File: src/rtl/uart_alu_interface.sv
// ---------------------------------------------------------------------------
// uart_alu_interface
//
// Purpose:
//   Sits between a UART receiver and a UART transmitter around a purely
//   combinational ALU. Three received bytes are collected in order:
//   operand A, operand B, then the opcode. The ALU result is then captured
//   and handed to the transmitter with a single-cycle start pulse. The block
//   stays busy until the transmitter reports completion.
//
// Handshake semantics (all pulses are one clock wide, sampled on the rising
// edge of i_clock):
//   i_rx_done  : i_rx_data carries a new byte this cycle. Accepted in
//                WAIT_A/WAIT_B/WAIT_OP, discarded (and flagged on
//                o_rx_dropped the next cycle) in LAUNCH/WAIT_TX.
//   o_tx_start : o_tx_data is valid and transmission should begin. Issued
//                exactly once per collected opcode.
//   i_tx_done  : transmitter finished; only meaningful in WAIT_TX, ignored
//                in every other state.
//
// Ports:
//   i_clock       in   1        system clock, rising edge
//   i_reset_n     in   1        asynchronous active-low reset
//   i_rx_data     in   NB_DATA  received byte, valid with i_rx_done
//   i_rx_done     in   1        new received byte pulse
//   i_alu_result  in   NB_DATA  combinational ALU result of o_alu_a/b/op
//   i_tx_done     in   1        transmitter finished pulse
//   o_alu_a       out  NB_DATA  registered operand A
//   o_alu_b       out  NB_DATA  registered operand B
//   o_alu_op      out  NB_OP    registered opcode (low NB_OP bits of byte)
//   o_tx_data     out  NB_DATA  registered byte for the transmitter
//   o_tx_start    out  1        transmit start pulse
//   o_busy        out  1        high while in LAUNCH or WAIT_TX
//   o_rx_dropped  out  1        pulse: a byte arrived while busy
// ---------------------------------------------------------------------------
module uart_alu_interface #(
    parameter int NB_DATA = 8,
    parameter int NB_OP   = 6
) (
    input  logic               i_clock,
    input  logic               i_reset_n,
    input  logic [NB_DATA-1:0] i_rx_data,
    input  logic               i_rx_done,
    input  logic [NB_DATA-1:0] i_alu_result,
    input  logic               i_tx_done,
    output logic [NB_DATA-1:0] o_alu_a,
    output logic [NB_DATA-1:0] o_alu_b,
    output logic [NB_OP-1:0]   o_alu_op,
    output logic [NB_DATA-1:0] o_tx_data,
    output logic               o_tx_start,
    output logic               o_busy,
    output logic               o_rx_dropped
);

    // One-hot state encoding; any other pattern falls back to WAIT_A.
    typedef enum logic [4:0] {
        ST_WAIT_A  = 5'b00001,
        ST_WAIT_B  = 5'b00010,
        ST_WAIT_OP = 5'b00100,
        ST_LAUNCH  = 5'b01000,
        ST_WAIT_TX = 5'b10000
    } state_t;

    state_t             state_q,      state_d;
    logic [NB_DATA-1:0] alu_a_q,      alu_a_d;
    logic [NB_DATA-1:0] alu_b_q,      alu_b_d;
    logic [NB_OP-1:0]   alu_op_q,     alu_op_d;
    logic [NB_DATA-1:0] tx_data_q,    tx_data_d;
    logic               tx_start_q,   tx_start_d;
    logic               busy_q,       busy_d;
    logic               rx_dropped_q, rx_dropped_d;

    // -----------------------------------------------------------------------
    // State and output registers
    // -----------------------------------------------------------------------
    always_ff @(posedge i_clock or negedge i_reset_n) begin
        if (!i_reset_n) begin
            state_q      <= ST_WAIT_A;
            alu_a_q      <= '0;
            alu_b_q      <= '0;
            alu_op_q     <= '0;
            tx_data_q    <= '0;
            tx_start_q   <= 1'b0;
            busy_q       <= 1'b0;
            rx_dropped_q <= 1'b0;
        end else begin
            state_q      <= state_d;
            alu_a_q      <= alu_a_d;
            alu_b_q      <= alu_b_d;
            alu_op_q     <= alu_op_d;
            tx_data_q    <= tx_data_d;
            tx_start_q   <= tx_start_d;
            busy_q       <= busy_d;
            rx_dropped_q <= rx_dropped_d;
        end
    end

    // -----------------------------------------------------------------------
    // Next-state and next-output logic
    // -----------------------------------------------------------------------
    always_comb begin
        // Hold everything by default; pulses default low.
        state_d      = state_q;
        alu_a_d      = alu_a_q;
        alu_b_d      = alu_b_q;
        alu_op_d     = alu_op_q;
        tx_data_d    = tx_data_q;
        tx_start_d   = 1'b0;
        rx_dropped_d = 1'b0;

        case (state_q)
            ST_WAIT_A: begin
                if (i_rx_done) begin
                    alu_a_d = i_rx_data;
                    state_d = ST_WAIT_B;
                end
            end

            ST_WAIT_B: begin
                if (i_rx_done) begin
                    alu_b_d = i_rx_data;
                    state_d = ST_WAIT_OP;
                end
            end

            ST_WAIT_OP: begin
                if (i_rx_done) begin
                    // Opcode lives in the low bits; upper bits are ignored.
                    alu_op_d = i_rx_data[NB_OP-1:0];
                    state_d  = ST_LAUNCH;
                end
            end

            ST_LAUNCH: begin
                // Operands were registered on the previous edge, so the ALU
                // output has had a full cycle to settle before capture.
                tx_data_d    = i_alu_result;
                tx_start_d   = 1'b1;
                rx_dropped_d = i_rx_done;
                state_d      = ST_WAIT_TX;
            end

            ST_WAIT_TX: begin
                // A byte arriving together with i_tx_done is still dropped;
                // the next byte after this cycle becomes operand A.
                rx_dropped_d = i_rx_done;
                if (i_tx_done) begin
                    state_d = ST_WAIT_A;
                end
            end

            default: begin
                state_d = ST_WAIT_A;
            end
        endcase

        // Registered busy flag tracks the state being entered so that it is
        // exactly aligned with LAUNCH/WAIT_TX occupancy.
        busy_d = (state_d == ST_LAUNCH) || (state_d == ST_WAIT_TX);
    end

    assign o_alu_a      = alu_a_q;
    assign o_alu_b      = alu_b_q;
    assign o_alu_op     = alu_op_q;
    assign o_tx_data    = tx_data_q;
    assign o_tx_start   = tx_start_q;
    assign o_busy       = busy_q;
    assign o_rx_dropped = rx_dropped_q;

endmodule
File: config.mk
export PLATFORM = ihp-sg13g2
export DESIGN_NAME = uart_alu_interface
export DESIGN_NICKNAME = d
export VERILOG_FILES = /design/src/rtl/uart_alu_interface.sv
export SDC_FILE = /design/constraint.sdc
export NUM_CORES = 1
export LEC_CHECK = 0
export ABC_AREA = 1
export BUFFER_PORTS_ARGS = -buffer_cell sg13g2_buf_4
export CORE_MARGIN = 25
export CORE_UTILIZATION = 53
export DETAILED_ROUTE_END_ITERATION = 12
export PLACE_DENSITY = 0.94
export SYNTH_ARGS = -nofsm -noshare
export SYNTH_HDL_FRONTEND = slang
export SYNTH_SLANG_ARGS = --single-unit
File: constraint.sdc
create_clock -name i_clock -period 1.6 [get_ports i_clock]
set_input_delay 0.24 -clock i_clock [delete_from_list [all_inputs] [get_ports i_clock]]
set_output_delay 0.24 -clock i_clock [all_outputs]
set_load 0.03 [all_outputs]
Yosys cells after proc, flatten, opt, wreduce, memory -nomap -nowiden

Index checks and enable logic that the tools add are counted.
W data, S select, Z words.

Equal/unequal tests: 7
Shift operators: 0
$add $sub $neg: 0
Reductions and logical operators: 5
Div/mod/pow operators: 0
Multipliers: 0
Muxes and demuxes: 7
$lt $le $gt $ge: 0
Bitwise logic cells: 0

Operator list:

| kind                 | number |
|---|---|
| $pmux W5 S5          | 1 |
| $mux W5              | 4 |
| $eq A5 B4 Y1 const B | 2 |
| $eq A5 B5 Y1 const B | 2 |
| $reduce_and A2 Y1    | 3 |
| $eq A5 B1 Y1 const B | 1 |
| $eq A5 B2 Y1 const B | 1 |
| $eq A5 B3 Y1 const B | 1 |
| $mux W1              | 2 |
| $reduce_or A2 Y1     | 1 |
| $logic_or A1 B1 Y1   | 1 |

Output and inout bits: 33
Bits in latches: 0
Flip-flop bits (word level): 38
Input port bits: 20
RAM bits: 0
Bits in read-only memories: 0
Memories: 0
Logic and storage cells: 27

Depth between registers and ports, before layout

Gate-level depths: netlist of run 1.

Depth after elaboration: 4
Gate-level depth with buffers: 8

Worst setup path before layout of run 1

No wires, ideal clock.

Path type: register -> register
Start: reg state_q[3]
End: reg alu_b_q[7], in the netlist o_alu_b[7]
Arrival: 0.684 ns
Slack: 0.794 ns
Data required time: 1.478 ns
Stages on the path, launching flop included: 9
Cell sequence: dfrbpq_1 inv_4 nand3b_1 inv_2 nand3_1 buf_4 buf_8 nand2_1 o21ai_1

Longest elaborated chain between the ends: 2

Ends and longest elaborated chain:

| what                               | line | text |
|---|---|---|
| start: declaration                 | 64   | `state_t state_q, state_d;` |
| start signal: assignment           | 87   | `state_q <= state_d;` |
| $eq A5 B2 Y1                       | 111  | `case (state_q)` |
| $reduce_and A2 Y1 (no source line) | --   |  |
| end signal: assignment             | 89   | `alu_b_q <= alu_b_d;` |
| end: declaration                   | 66   | `logic [NB_DATA-1:0] alu_b_q, alu_b_d;` |

Every way passes these cells.
A chain may end at the register's enable or synchronous reset.

Worst setup path in the final report of run 1

Start: reg state_q[2]
End: reg alu_b_q[2], in the netlist o_alu_b[2]

The elaborated chain is that of the path after synthesis.

==> out/results.tsv, run 1 <==
stage	metric	value	unit
outcome	outcome	complete, no violations	
sta	RSZ-0062 raised after global routing	false	
hold_path	Hold Crit Depth	2	
clocking	CTS Hold Bufs	0	
floorplanning	Die Area	15100	um2
floorplanning	core box area	4900	um2
worst_setup_path	crit path cell chain	inv_4, nand3b_1, inv_2, nand3_1, buf_1, o21ai_1	
cells_and_area	most common cell after layout, fill and taps aside	buf_4	
worst_setup_path	Crit path arrival time	1160	ps
worst_setup_path	CP max-delay cell	dfrbpq_1	
synthesis	synthesized instance count	139	
synthesis	ranking of synthesized cells by area	dfrbpq_1 (66%), nand2_1 (5.7%), o21ai_1 (5.5%)	
route	vias	1167	
synthesis	YS warnings	1	
clocking	Max Root-Sink Buffers	2	
cells_and_area	layout cell share with drive strength beyond 1	0.322	
sta	Fmax	921	MHz
global_routing	Global Route Usage Sum	0.0543	
route	DRT iter0 DRCs	88	
floorplanning	die height	123	um
floorplanning	Initial Utilization	0.575	
synthesis	Synthesized Nets	159	
worst_setup_path	crit path buf inv count	3	
cells_and_area	Seq. cell area	1860	um2
sta	slew margin rel.	0.911	
sta	Fin Clk Skew	5.61	ps
sta	Worst Tran Pin Value	224	ps
cells_and_area	# fillers	190	
clocking	Post-CTS Setup Repair Bufs	0	
route	DR vias/cell	5.61	
worst_setup_path	CP Depth	6	
sta	setup violators final	0	
place	Buffers on Ports	52	
route	DR WL/cell	27.6	um
worst_setup_path	worst reg2reg path depth	6	
floorplanning	# rows	18	
cells_and_area	fin nets	228	
clocking	TritonCTS Sinks	38	
synthesis	Post-Syn Area	2820	um2
place	DP HPWL	4770	um
hold_path	worst hold start	i_rx_done	
global_routing	largest net degree at the start of global routing	9	
worst_setup_path	Crit Path Max Fanout	8	
worst_setup_path	critical path class	flop to flop	
route	Metal3 WL	2750	um
clocking	htree depth	3	
worst_setup_path	nature of the critical path endpoint	flop	
synthesis	Distinct cells, synth	20	
global_routing	global route total overflow	0	
route	post-route Metal2 wirelength	2950	um
clocking	Worst-Skew Late Latency	220	ps
cells_and_area	area of the multi-input gates	742	um2
route	routed wire length	5730	um
cells_and_area	area delta synth->final	30.8	%
global_routing	number of global-route vias before repair	1245	
cells_and_area	commonest non-fill, non-tap cells in the layout	buf_4 (61), dfrbpq_1 (38), nand2_1 (22)	
sta	Fin. Hold Viols	0	
worst_setup_path	crit start category	flop	
clocking	Reg clk slew, reported paths	40	ps
route	DRT Pass-1 Iters	4	
synthesis	Synth Register Bits	38	
synthesis	cell taking the most area after synthesis	dfrbpq_1	
sta	final hold slack	205	ps
clocking	CTS buffer count	9	
worst_setup_path	crit-path leading delay family	simple AND/OR/NAND/NOR gates	
place	Placer Congestion	0.534	
worst_setup_path	CP startpoint	state_q[2]$_DFF_PN0_	
sta	final worst slack	514	ps
run	MaxCap Viol Count	0	
clocking	CTS resizes	0	
floorplanning	total I/O pin count	53	
synthesis	top-area cell type share of the netlist area	0.661	
worst_setup_path	worst endpoint required time	1680	ps
route	highest routed layer	Metal4	
worst_setup_path	Worst path max stage delay	210	ps
sta	Final Cycle Share	0.679	
route	WL Metal4	36	um
sta	Fin Setup TNS	0	ps
synthesis	Syn Area/Cell	20.3	um2
pwr	Leakage	109	nW
worst_setup_path	reg2reg start	state_q[2]$_DFF_PN0_	
floorplanning	Tap Count	0	
route	DRC	0	
global_routing	initial antenna violation count	0	
sta	Slew Viols, Final	0	
synthesis	register area share after synthesis	0.661	
sta	number of max-fanout violations in the final report	0	
pwr	IR drop worst, VDD	8.69	mV
hold_path	Min-Delay Path Class	input port to flop	
clocking	Clk Tree Root Cell	buf_4	
sta	Final Critical Period	1090	ps
global_routing	first-pass GRT wire length	8860	um
cells_and_area	n_diodes	0	
cells_and_area	Final Non-Filler Cells	208	
floorplanning	Die W	123	um
route	number of routed nets with antenna violations	0	
place	Setup WS pre-CTS	552	ps
clocking	CTS tree	done	
pwr	pwr dens	881	nW/um2
place	Placed Cells	197	
==> metal layers <==
layer	global-route usage	up-vias
Metal2	0.130	547
Metal5	0	-
Metal1	-	614
Metal3	0.0912	6
Metal4	0	0
==> cell usage after synthesis <==
| cell type | count |
|---|---|
| nor2_1 | 12 |
| nand3b_1 | 1 |
| mux2_1 | 8 |
| a21oi_1 | 8 |
| nand2_1 | 22 |
| buf_4 | 3 |
| nor3_2 | 1 |
| nand2_2 | 1 |
| nand2b_1 | 2 |
| and2_1 | 1 |
| nor2_2 | 1 |
| buf_8 | 3 |
| nor2b_1 | 1 |
| inv_4 | 2 |
| inv_2 | 1 |
| o21ai_1 | 17 |
| or2_1 | 1 |
| nand3_1 | 3 |
| inv_1 | 13 |
| dfrbpq_1 | 38 |
==> report_power, final <==
group	total [W]	switching, W	internal [W]
sequential	0.00186	0.000130	0.00173
combinational	0.000973	0.000551	0.000421
clock	0.000416	0.000207	0.000210
==> per-stage QoR <==
| step | util | area, um2 | power (W) |
|---|---|---|---|
| final | 0.753 | 3690 | 0.00325 |
| after global routing | 0.753 | 3690 | 0.00340 |
| after CTS | 0.753 | 3690 | 0.00328 |
| after detailed placement | 0.724 | 3550 | 0.00286 |
| after global placement | 0.724 | 3550 | 0.00282 |
| after floorplan | - | 2820 | 0.00237 |
==> worst register-to-register path, stage by stage, from the launching register on <==
cell and delay [ps]:
dfrbpq_1 210, inv_4 40, nand3b_1 120, inv_2 60, nand3_1 190, buf_1 190
o21ai_1 130
==> logic make-up after synthesis <==
group	share of synthesized area
AND/OR/NAND/NOR	0.131
flip-flops	0.661
AO/OA/AOI/OAI	0.0805
buffers and inverters	0.0760
multiplexers	0.0515
==> registers in the layout (all words and copies together) (netlist names) <==
register,count
o_rx_dropped,1
state_q,5
o_tx_data,8
o_alu_b,8
o_alu_op,6
o_alu_a,8
o_tx_start,1
o_busy,1
==> area by class of cell <==
class	instances	area share
timing repair buffer	64	0.228
clock buffer	9	0.0354
sequential	38	0.505
clock inverter	2	0.00295
inverter	16	0.0271
multi-input combinational	79	0.201
==> worst paths after layout <==
| kind | to | slack [ps] |
|---|---|---|
| min in group asynchronous | o_alu_b[6]$_DFFE_PN0P_ | 220 |
| min | state_q[2]$_DFF_PN0_ | 200 |
| max in group asynchronous | o_busy$_DFF_PN0_ | 900 |
| min reg2reg | o_alu_b[0]$_DFFE_PN0P_ | 290 |
| max | o_alu_b[2]$_DFFE_PN0P_ | 510 |
| max reg2reg | o_alu_b[2]$_DFFE_PN0P_ | 510 |
No activity file was read; power rests on OpenSTA's default activity.
==> inputs of run 2 (changes only) <==
--- a/config.mk
+++ b/config.mk
@@ -8,9 +8,9 @@
 export ABC_AREA = 1
 export BUFFER_PORTS_ARGS = -buffer_cell sg13g2_buf_4
 export CORE_MARGIN = 25
-export CORE_UTILIZATION = 53
+export CORE_UTILIZATION = 50
 export DETAILED_ROUTE_END_ITERATION = 12
-export PLACE_DENSITY = 0.94
+export PLACE_DENSITY = 0.9
 export SYNTH_ARGS = -nofsm -noshare
 export SYNTH_HDL_FRONTEND = slang
 export SYNTH_SLANG_ARGS = --single-unit
==> constraint.sdc (replaced) <==
create_clock -name i_clock -period 1 [get_ports i_clock]
set_input_delay 0.15 -clock i_clock [delete_from_list [all_inputs] [get_ports i_clock]]
set_output_delay 0.15 -clock i_clock [all_outputs]
set_load 0.03 [all_outputs]
==> run 2 against run 1 <==
- design area grew 1.9%
- total power grew 61%
- global-route usage shrank 0.26 points
- critical path type unchanged
- largest cell class unchanged
- clock power grew 59%
- final cell count grew 2.4%
- critical path depth is the same
- core utilization shrank 5.0 points
- non-clock buffer count grew 5
- sequential share of layout area shrank 0.78 points
- highest routed layer unchanged
- clock skew shrank 1.2 ps
- clock-buffer cell count is the same
==> out/results.tsv, run 2 (synthesis results as in run 1) <==
stage	metric	value	unit	change
pwr	IR drop worst, VDD	13.7	mV	+58%
place	DP Area	3560	um2	+0.51%
route	vias	1208		+3.5%
hold_path	Min-Delay Path Class	input port to flop		
clocking	CTS tree	done		
cells_and_area	# fillers	231		+22%
global_routing	first-pass GRT wire length	8610	um	-2.8%
floorplanning	Tap Count	0		unchanged
floorplanning	core box area	5340	um2	+9.1%
worst_setup_path	reg2reg setup slack	60	ps	-450 ps
route	DRT iter0 DRCs	60		-32%
sta	Worst Tran Pin Value	219	ps	-4.81 ps
outcome	outcome	complete, no violations		
pwr	pwr dens	1390	nW/um2	+58%
clocking	htree depth	3		unchanged
worst_setup_path	Crit Path Max Fanout	8		unchanged
sta	RSZ-0062 raised after global routing	true		
worst_setup_path	nature of the critical path endpoint	flop		
global_routing	Global Route Usage Sum	0.0517		-0.00256
route	DRT Pass-1 Iters	4		unchanged
global_routing	global route total overflow	0		unchanged
worst_setup_path	Crit path arrival time	1040	ps	-120 ps
worst_setup_path	crit-path leading delay family	simple AND/OR/NAND/NOR gates		
global_routing	initial antenna violation count	0		unchanged
clocking	Worst-Skew Late Latency	220	ps	about the same
route	routed wire length	5760	um	+0.52%
global_routing	number of global-route vias before repair	1257		+0.96%
clocking	Clk Tree Root Cell	buf_4		
floorplanning	Initial Utilization	0.527		-0.0479
place	Placer Congestion	0.538		+0.69%
sta	final hold slack	104	ps	-101 ps
hold_path	hold path endpoint	state_q[2]$_DFF_PN0_		
floorplanning	total I/O pin count	53		unchanged
cells_and_area	most common cell after layout, fill and taps aside	buf_4		
worst_setup_path	crit path buf inv count	1		-2
route	number of routed nets with antenna violations	0		unchanged
sta	Final Critical Period	939	ps	-147 ps
worst_setup_path	worst reg2reg path depth	6		unchanged
place	Setup WS pre-CTS	50.7	ps	-501 ps
clocking	Reg clk slew, reported paths	40	ps	about the same
route	DRC	0		unchanged
sta	Final Cycle Share	0.939		+0.260
worst_setup_path	CP max-delay cell	dfrbpq_1		
global_routing	largest net degree at the start of global routing	9		unchanged
sta	final worst slack	60.8	ps	-453 ps
sta	number of max-fanout violations in the final report	0		unchanged
sta	Fin Clk Skew	4.40	ps	-1.21 ps
hold_path	Hold Crit Depth	2		unchanged
sta	slew margin rel.	0.913		+0.00192
sta	setup violators final	0		unchanged
cells_and_area	fin area	3760	um2	+1.9%
place	Buffers on Ports	52		unchanged
worst_setup_path	cell repeated most along the worst path	nand2_1		
hold_path	worst hold start	i_rx_done		
cells_and_area	commonest non-fill, non-tap cells in the layout	buf_4 (63), dfrbpq_1 (35), nand2_1 (21)		
worst_setup_path	worst endpoint required time	1100	ps	-580 ps
floorplanning	Die Area	15600	um2	+3.5%
route	DR WL/cell	27.1	um	-1.8%
place	DP HPWL	4770	um	about the same
clocking	Max Root-Sink Buffers	2		unchanged
cells_and_area	n_diodes	0		unchanged
floorplanning	die height	125	um	+1.8%
clocking	CTS buffer count	9		unchanged
worst_setup_path	Reg-to-Reg End	o_alu_a[2]$_DFFE_PN0P_		
floorplanning	# rows	19		+1
clocking	TritonCTS Sinks	38		unchanged
route	DR vias/cell	5.67		+1.1%
sta	Fmax	1060	MHz	+16%
worst_setup_path	critical path class	flop to flop		
floorplanning	Die W	125	um	+1.8%
worst_setup_path	reg2reg start	state_q[1]$_DFF_PN0_		
pwr	Leakage	132	nW	+21%
clocking	CTS Hold Bufs	0		unchanged
run	MaxCap Viol Count	0		unchanged
sta	Slew Viols, Final	0		unchanged
cells_and_area	fin nets	233		+2.2%
worst_setup_path	Worst path max stage delay	210	ps	about the same
worst_setup_path	crit path cell chain	nor2_1, nand2_1, nand2b_1, buf_2, nand2_1, o21ai_1		
cells_and_area	layout cell share with drive strength beyond 1	0.366		+0.0441
sta	Fin. Hold Viols	0		unchanged
cells_and_area	area delta synth->final	33.3	%	
worst_setup_path	crit start category	flop		
run 2: cell count changes in the layout (fill, tap and decap cells not counted), sizes merged:
cell	change
buf	+5
run 2: area by class of cell:
type	instances	area, um2	share of cell area
Clock buffer	9	131	0.0348
Clock inverter	2	10.9	0.00290
Sequential cell	38	1870	0.497
Inverter	16	99.8	0.0266
Multi-Input combinational cell	79	746	0.199
Timing Repair Buffer	69	902	0.240
run 2: through the flow:
step,utilization,cells,power (W),TNS (ps)
after global placement,0.667,199,0.00452,0
after floorplan,-,139,0.00379,0
after global routing,0.703,213,0.00545,-147
after CTS,0.693,210,0.00524,0
final,0.703,213,0.00522,0
after detailed placement,0.667,199,0.00458,0
run 2: worst max path at each step:
stage	startpoint	to	slack, ps	depth (start not counted)
3_3_place_gp	state_q[3]$_DFF_PN0_	o_alu_a[6]$_DFFE_PN0P_	120	6
4_1_cts	state_q[3]$_DFF_PN0_	o_alu_b[4]$_DFFE_PN0P_	40	7
3_5_place_dp	state_q[3]$_DFF_PN0_	o_alu_b[4]$_DFFE_PN0P_	50	7
2_1_floorplan	state_q[3]$_DFF_PN0_	o_alu_b[7]$_DFFE_PN0P_	190	8
6_report	state_q[1]$_DFF_PN0_	o_alu_a[2]$_DFFE_PN0P_	60	6
5_1_grt	state_q[3]$_DFF_PN0_	o_alu_a[3]$_DFFE_PN0P_	-30	6
run 2: power breakdown:
part | switching (W) | internal (W)
registers | 0.000220 | 0.00277
clock network | 0.000326 | 0.000335
logic | 0.000881 | 0.000693
run 2: repair_timing:
item,4_1_cts,5_1_grt
setup endpoints to repair,0,17
resized for setup,0,11
setup buffers,0,3
run 2: per-layer routing:
layer,GRT usage,routed length (um),up-vias
Metal1,-,-,625
Metal4,0,108,0
Metal3,0.0849,2700,26
Metal5,0,0,-
Metal2,0.127,2950,557
==> inputs of run 3 (changes only) <==
--- a/config.mk
+++ b/config.mk
@@ -6,7 +6,7 @@
 export NUM_CORES = 1
 export LEC_CHECK = 0
 export ABC_AREA = 1
-export BUFFER_PORTS_ARGS = -buffer_cell sg13g2_buf_4
+export BUFFER_PORTS_ARGS = -buffer_cell sg13g2_buf_2
 export CORE_MARGIN = 25
 export CORE_UTILIZATION = 50
 export DETAILED_ROUTE_END_ITERATION = 12
==> run 3 against run 2 <==
- combinational power shrank 13%
- highest routed layer unchanged
- design area fell by 7.7%
- global-route usage hardly changed
- clock power rose by 0.8%
- critical endpoint is now o_alu_a[6]$_DFFE_PN0P_
- sequential share of layout area increased by 4.0 points
- core utilization shrank 5.4 points
==> out/results.tsv, run 3 (synthesis results as in run 1) <==
stage	metric	value	unit	change
outcome	outcome	complete, no violations		
floorplanning	Initial Utilization	0.527		unchanged
floorplanning	total I/O pin count	53		unchanged
clocking	Worst-Skew Late Latency	220	ps	about the same
route	number of routed nets with antenna violations	0		unchanged
clocking	TritonCTS Sinks	38		unchanged
sta	slew margin rel.	0.926		+0.0135
place	DP Area	3310	um2	-7.2%
sta	Slew Viols, Final	0		unchanged
sta	setup violators final	0		unchanged
worst_setup_path	Crit path arrival time	990	ps	-50 ps
clocking	CTS tree	done		
route	DRT iter0 DRCs	61		+1.7%
sta	Final Cycle Share	0.900		-0.0397
floorplanning	Tap Count	0		unchanged
hold_path	Min-Delay Path Class	input port to flop		
cells_and_area	layout cell share with drive strength beyond 1	0.354		-0.0124
pwr	pwr dens	1440	nW/um2	+3.3%
pwr	IR drop worst, VDD	18.4	mV	+34%
global_routing	global route total overflow	0		unchanged
global_routing	number of global-route vias before repair	1284		+2.1%
clocking	Reg clk slew, reported paths	40	ps	about the same
route	DR WL/cell	26.6	um	-1.8%
clocking	Max Root-Sink Buffers	2		unchanged
sta	Worst Tran Pin Value	185	ps	-33.8 ps
floorplanning	Die W	125	um	unchanged
floorplanning	# rows	19		unchanged
pwr	Leakage	137	nW	+3.9%
worst_setup_path	nature of the critical path endpoint	flop		
cells_and_area	n_diodes	0		unchanged
floorplanning	Die Area	15600	um2	unchanged
worst_setup_path	Crit Path Max Fanout	8		unchanged
place	Buffers on Ports	52		unchanged
cells_and_area	fin area	3470	um2	-7.7%
clocking	Clk Tree Root Cell	buf_4		
floorplanning	die height	125	um	unchanged
sta	Fin Setup TNS	0	ps	unchanged
global_routing	initial antenna violation count	0		unchanged
sta	Final Critical Period	900	ps	-39.7 ps
sta	RSZ-0062 raised after global routing	false		
sta	Fin Clk Skew	2.34	ps	-2.06 ps
worst_setup_path	crit start category	flop		
worst_setup_path	critical path class	flop to flop		
worst_setup_path	worst endpoint required time	1090	ps	about the same
clocking	CTS buffer count	9		unchanged
place	DP HPWL	4630	um	-2.9%
global_routing	Global Route Usage Sum	0.0513		-0.000451
place	Placer Congestion	0.533		-0.84%
global_routing	first-pass GRT wire length	8540	um	-0.84%
sta	Fin. Hold Viols	0		unchanged
cells_and_area	commonest non-fill, non-tap cells in the layout	buf_2 (58), dfrbpq_1 (38), nand2_1 (22)		
clocking	Post-CTS Setup Repair Bufs	0		unchanged
cells_and_area	fin nets	232		-0.43%
cells_and_area	area delta synth->final	23.1	%	
cells_and_area	# fillers	273		+18%
clocking	htree depth	3		unchanged
route	routed wire length	5640	um	-2.2%
floorplanning	core box area	5340	um2	unchanged
route	DR vias/cell	5.50		-2.9%
global_routing	largest net degree at the start of global routing	9		unchanged
route	DRT Pass-1 Iters	3		-1
run	MaxCap Viol Count	0		unchanged
sta	Fmax	1110	MHz	+4.4%
cells_and_area	most common cell after layout, fill and taps aside	buf_2		
route	vias	1167		-3.4%
sta	number of max-fanout violations in the final report	0		unchanged
route	DRC	0		unchanged
-- run 3: cell count changes in the layout (fill, tap and decap cells not counted) --
| cell | before | now |
|---|---|---|
| buf_1 | 10 | 8 |
| buf_2 | 5 | 58 |
| buf_4 | 63 | 10 |
| buf_8 | 0 | 1 |
| dfrbpq_1 | 35 | 38 |
| dfrbpq_2 | 3 | 0 |
| nand2_1 | 21 | 22 |
| nand2_2 | 2 | 1 |
-- run 3: final cells by class --
class	count	area, um2	area share
multi-input combinational	79	742	0.214
sequential	38	1860	0.537
inverter	16	99.8	0.0288
timing repair buffer	68	622	0.179
clock inverter	2	10.9	0.00314
clock buffer	9	131	0.0377
-- run 3: metal layers --
metal / track usage / vias to the layer above / wire, um
Metal2: 0.123 / 529 / 2910
Metal5: 0 / - / 0
Metal1: - / 622 / -
Metal3: 0.0858 / 16 / 2670
Metal4: 0 / 0 / 64
-- run 3: timing repair --
item | in CTS | in global routing
resized for setup | 0 | 8
setup endpoints to repair | 0 | 24
hold endpoints to repair | 0 | 0
hold buffers | 0 | 0
-- run 3: final timing paths --
kind	end	cells past startpoint	slack, ps	startpoint
max in group asynchronous	o_tx_data[2]$_DFFE_PN0P_	3	530	i_reset_n
hold reg to reg	o_alu_b[3]$_DFFE_PN0P_	2	290	o_alu_b[3]$_DFFE_PN0P_
setup / recovery	o_alu_a[6]$_DFFE_PN0P_	6	100	state_q[3]$_DFF_PN0_
setup reg to reg	o_alu_a[6]$_DFFE_PN0P_	6	100	state_q[3]$_DFF_PN0_
min in group asynchronous	o_alu_a[0]$_DFFE_PN0P_	1	170	i_reset_n
hold / removal	state_q[2]$_DFF_PN0_	2	110	i_rx_done
-- run 3: where the power goes --
| group | switching (W) | internal (W) | total, W |
|---|---|---|---|
| Clock | 0.000330 | 0.000335 | 0.000666 |
| Combinational | 0.000876 | 0.000481 | 0.00136 |
| Sequential | 0.000191 | 0.00277 | 0.00296 |
-- run 3: stage by stage --
step	util	hold WS, ps	instances	total power [W]	setup WS (ps)
2_1_floorplan	-	231	139	0.00379	194
3_3_place_gp	0.619	277	201	0.00429	90.8
3_5_place_dp	0.619	283	201	0.00435	73.4
4_1_cts	0.646	100	212	0.00500	66.5
5_1_grt	0.649	100	212	0.00521	1.33
6_report	0.649	111	212	0.00498	100
-- run 3: worst max-delay path, cell delays in order (launching register included) --
cell and delay, ps:
dfrbpq_1 200, inv_4 40, nand3b_1 120, inv_2 60
nand2b_1 120, buf_2 150, o21ai_1 90
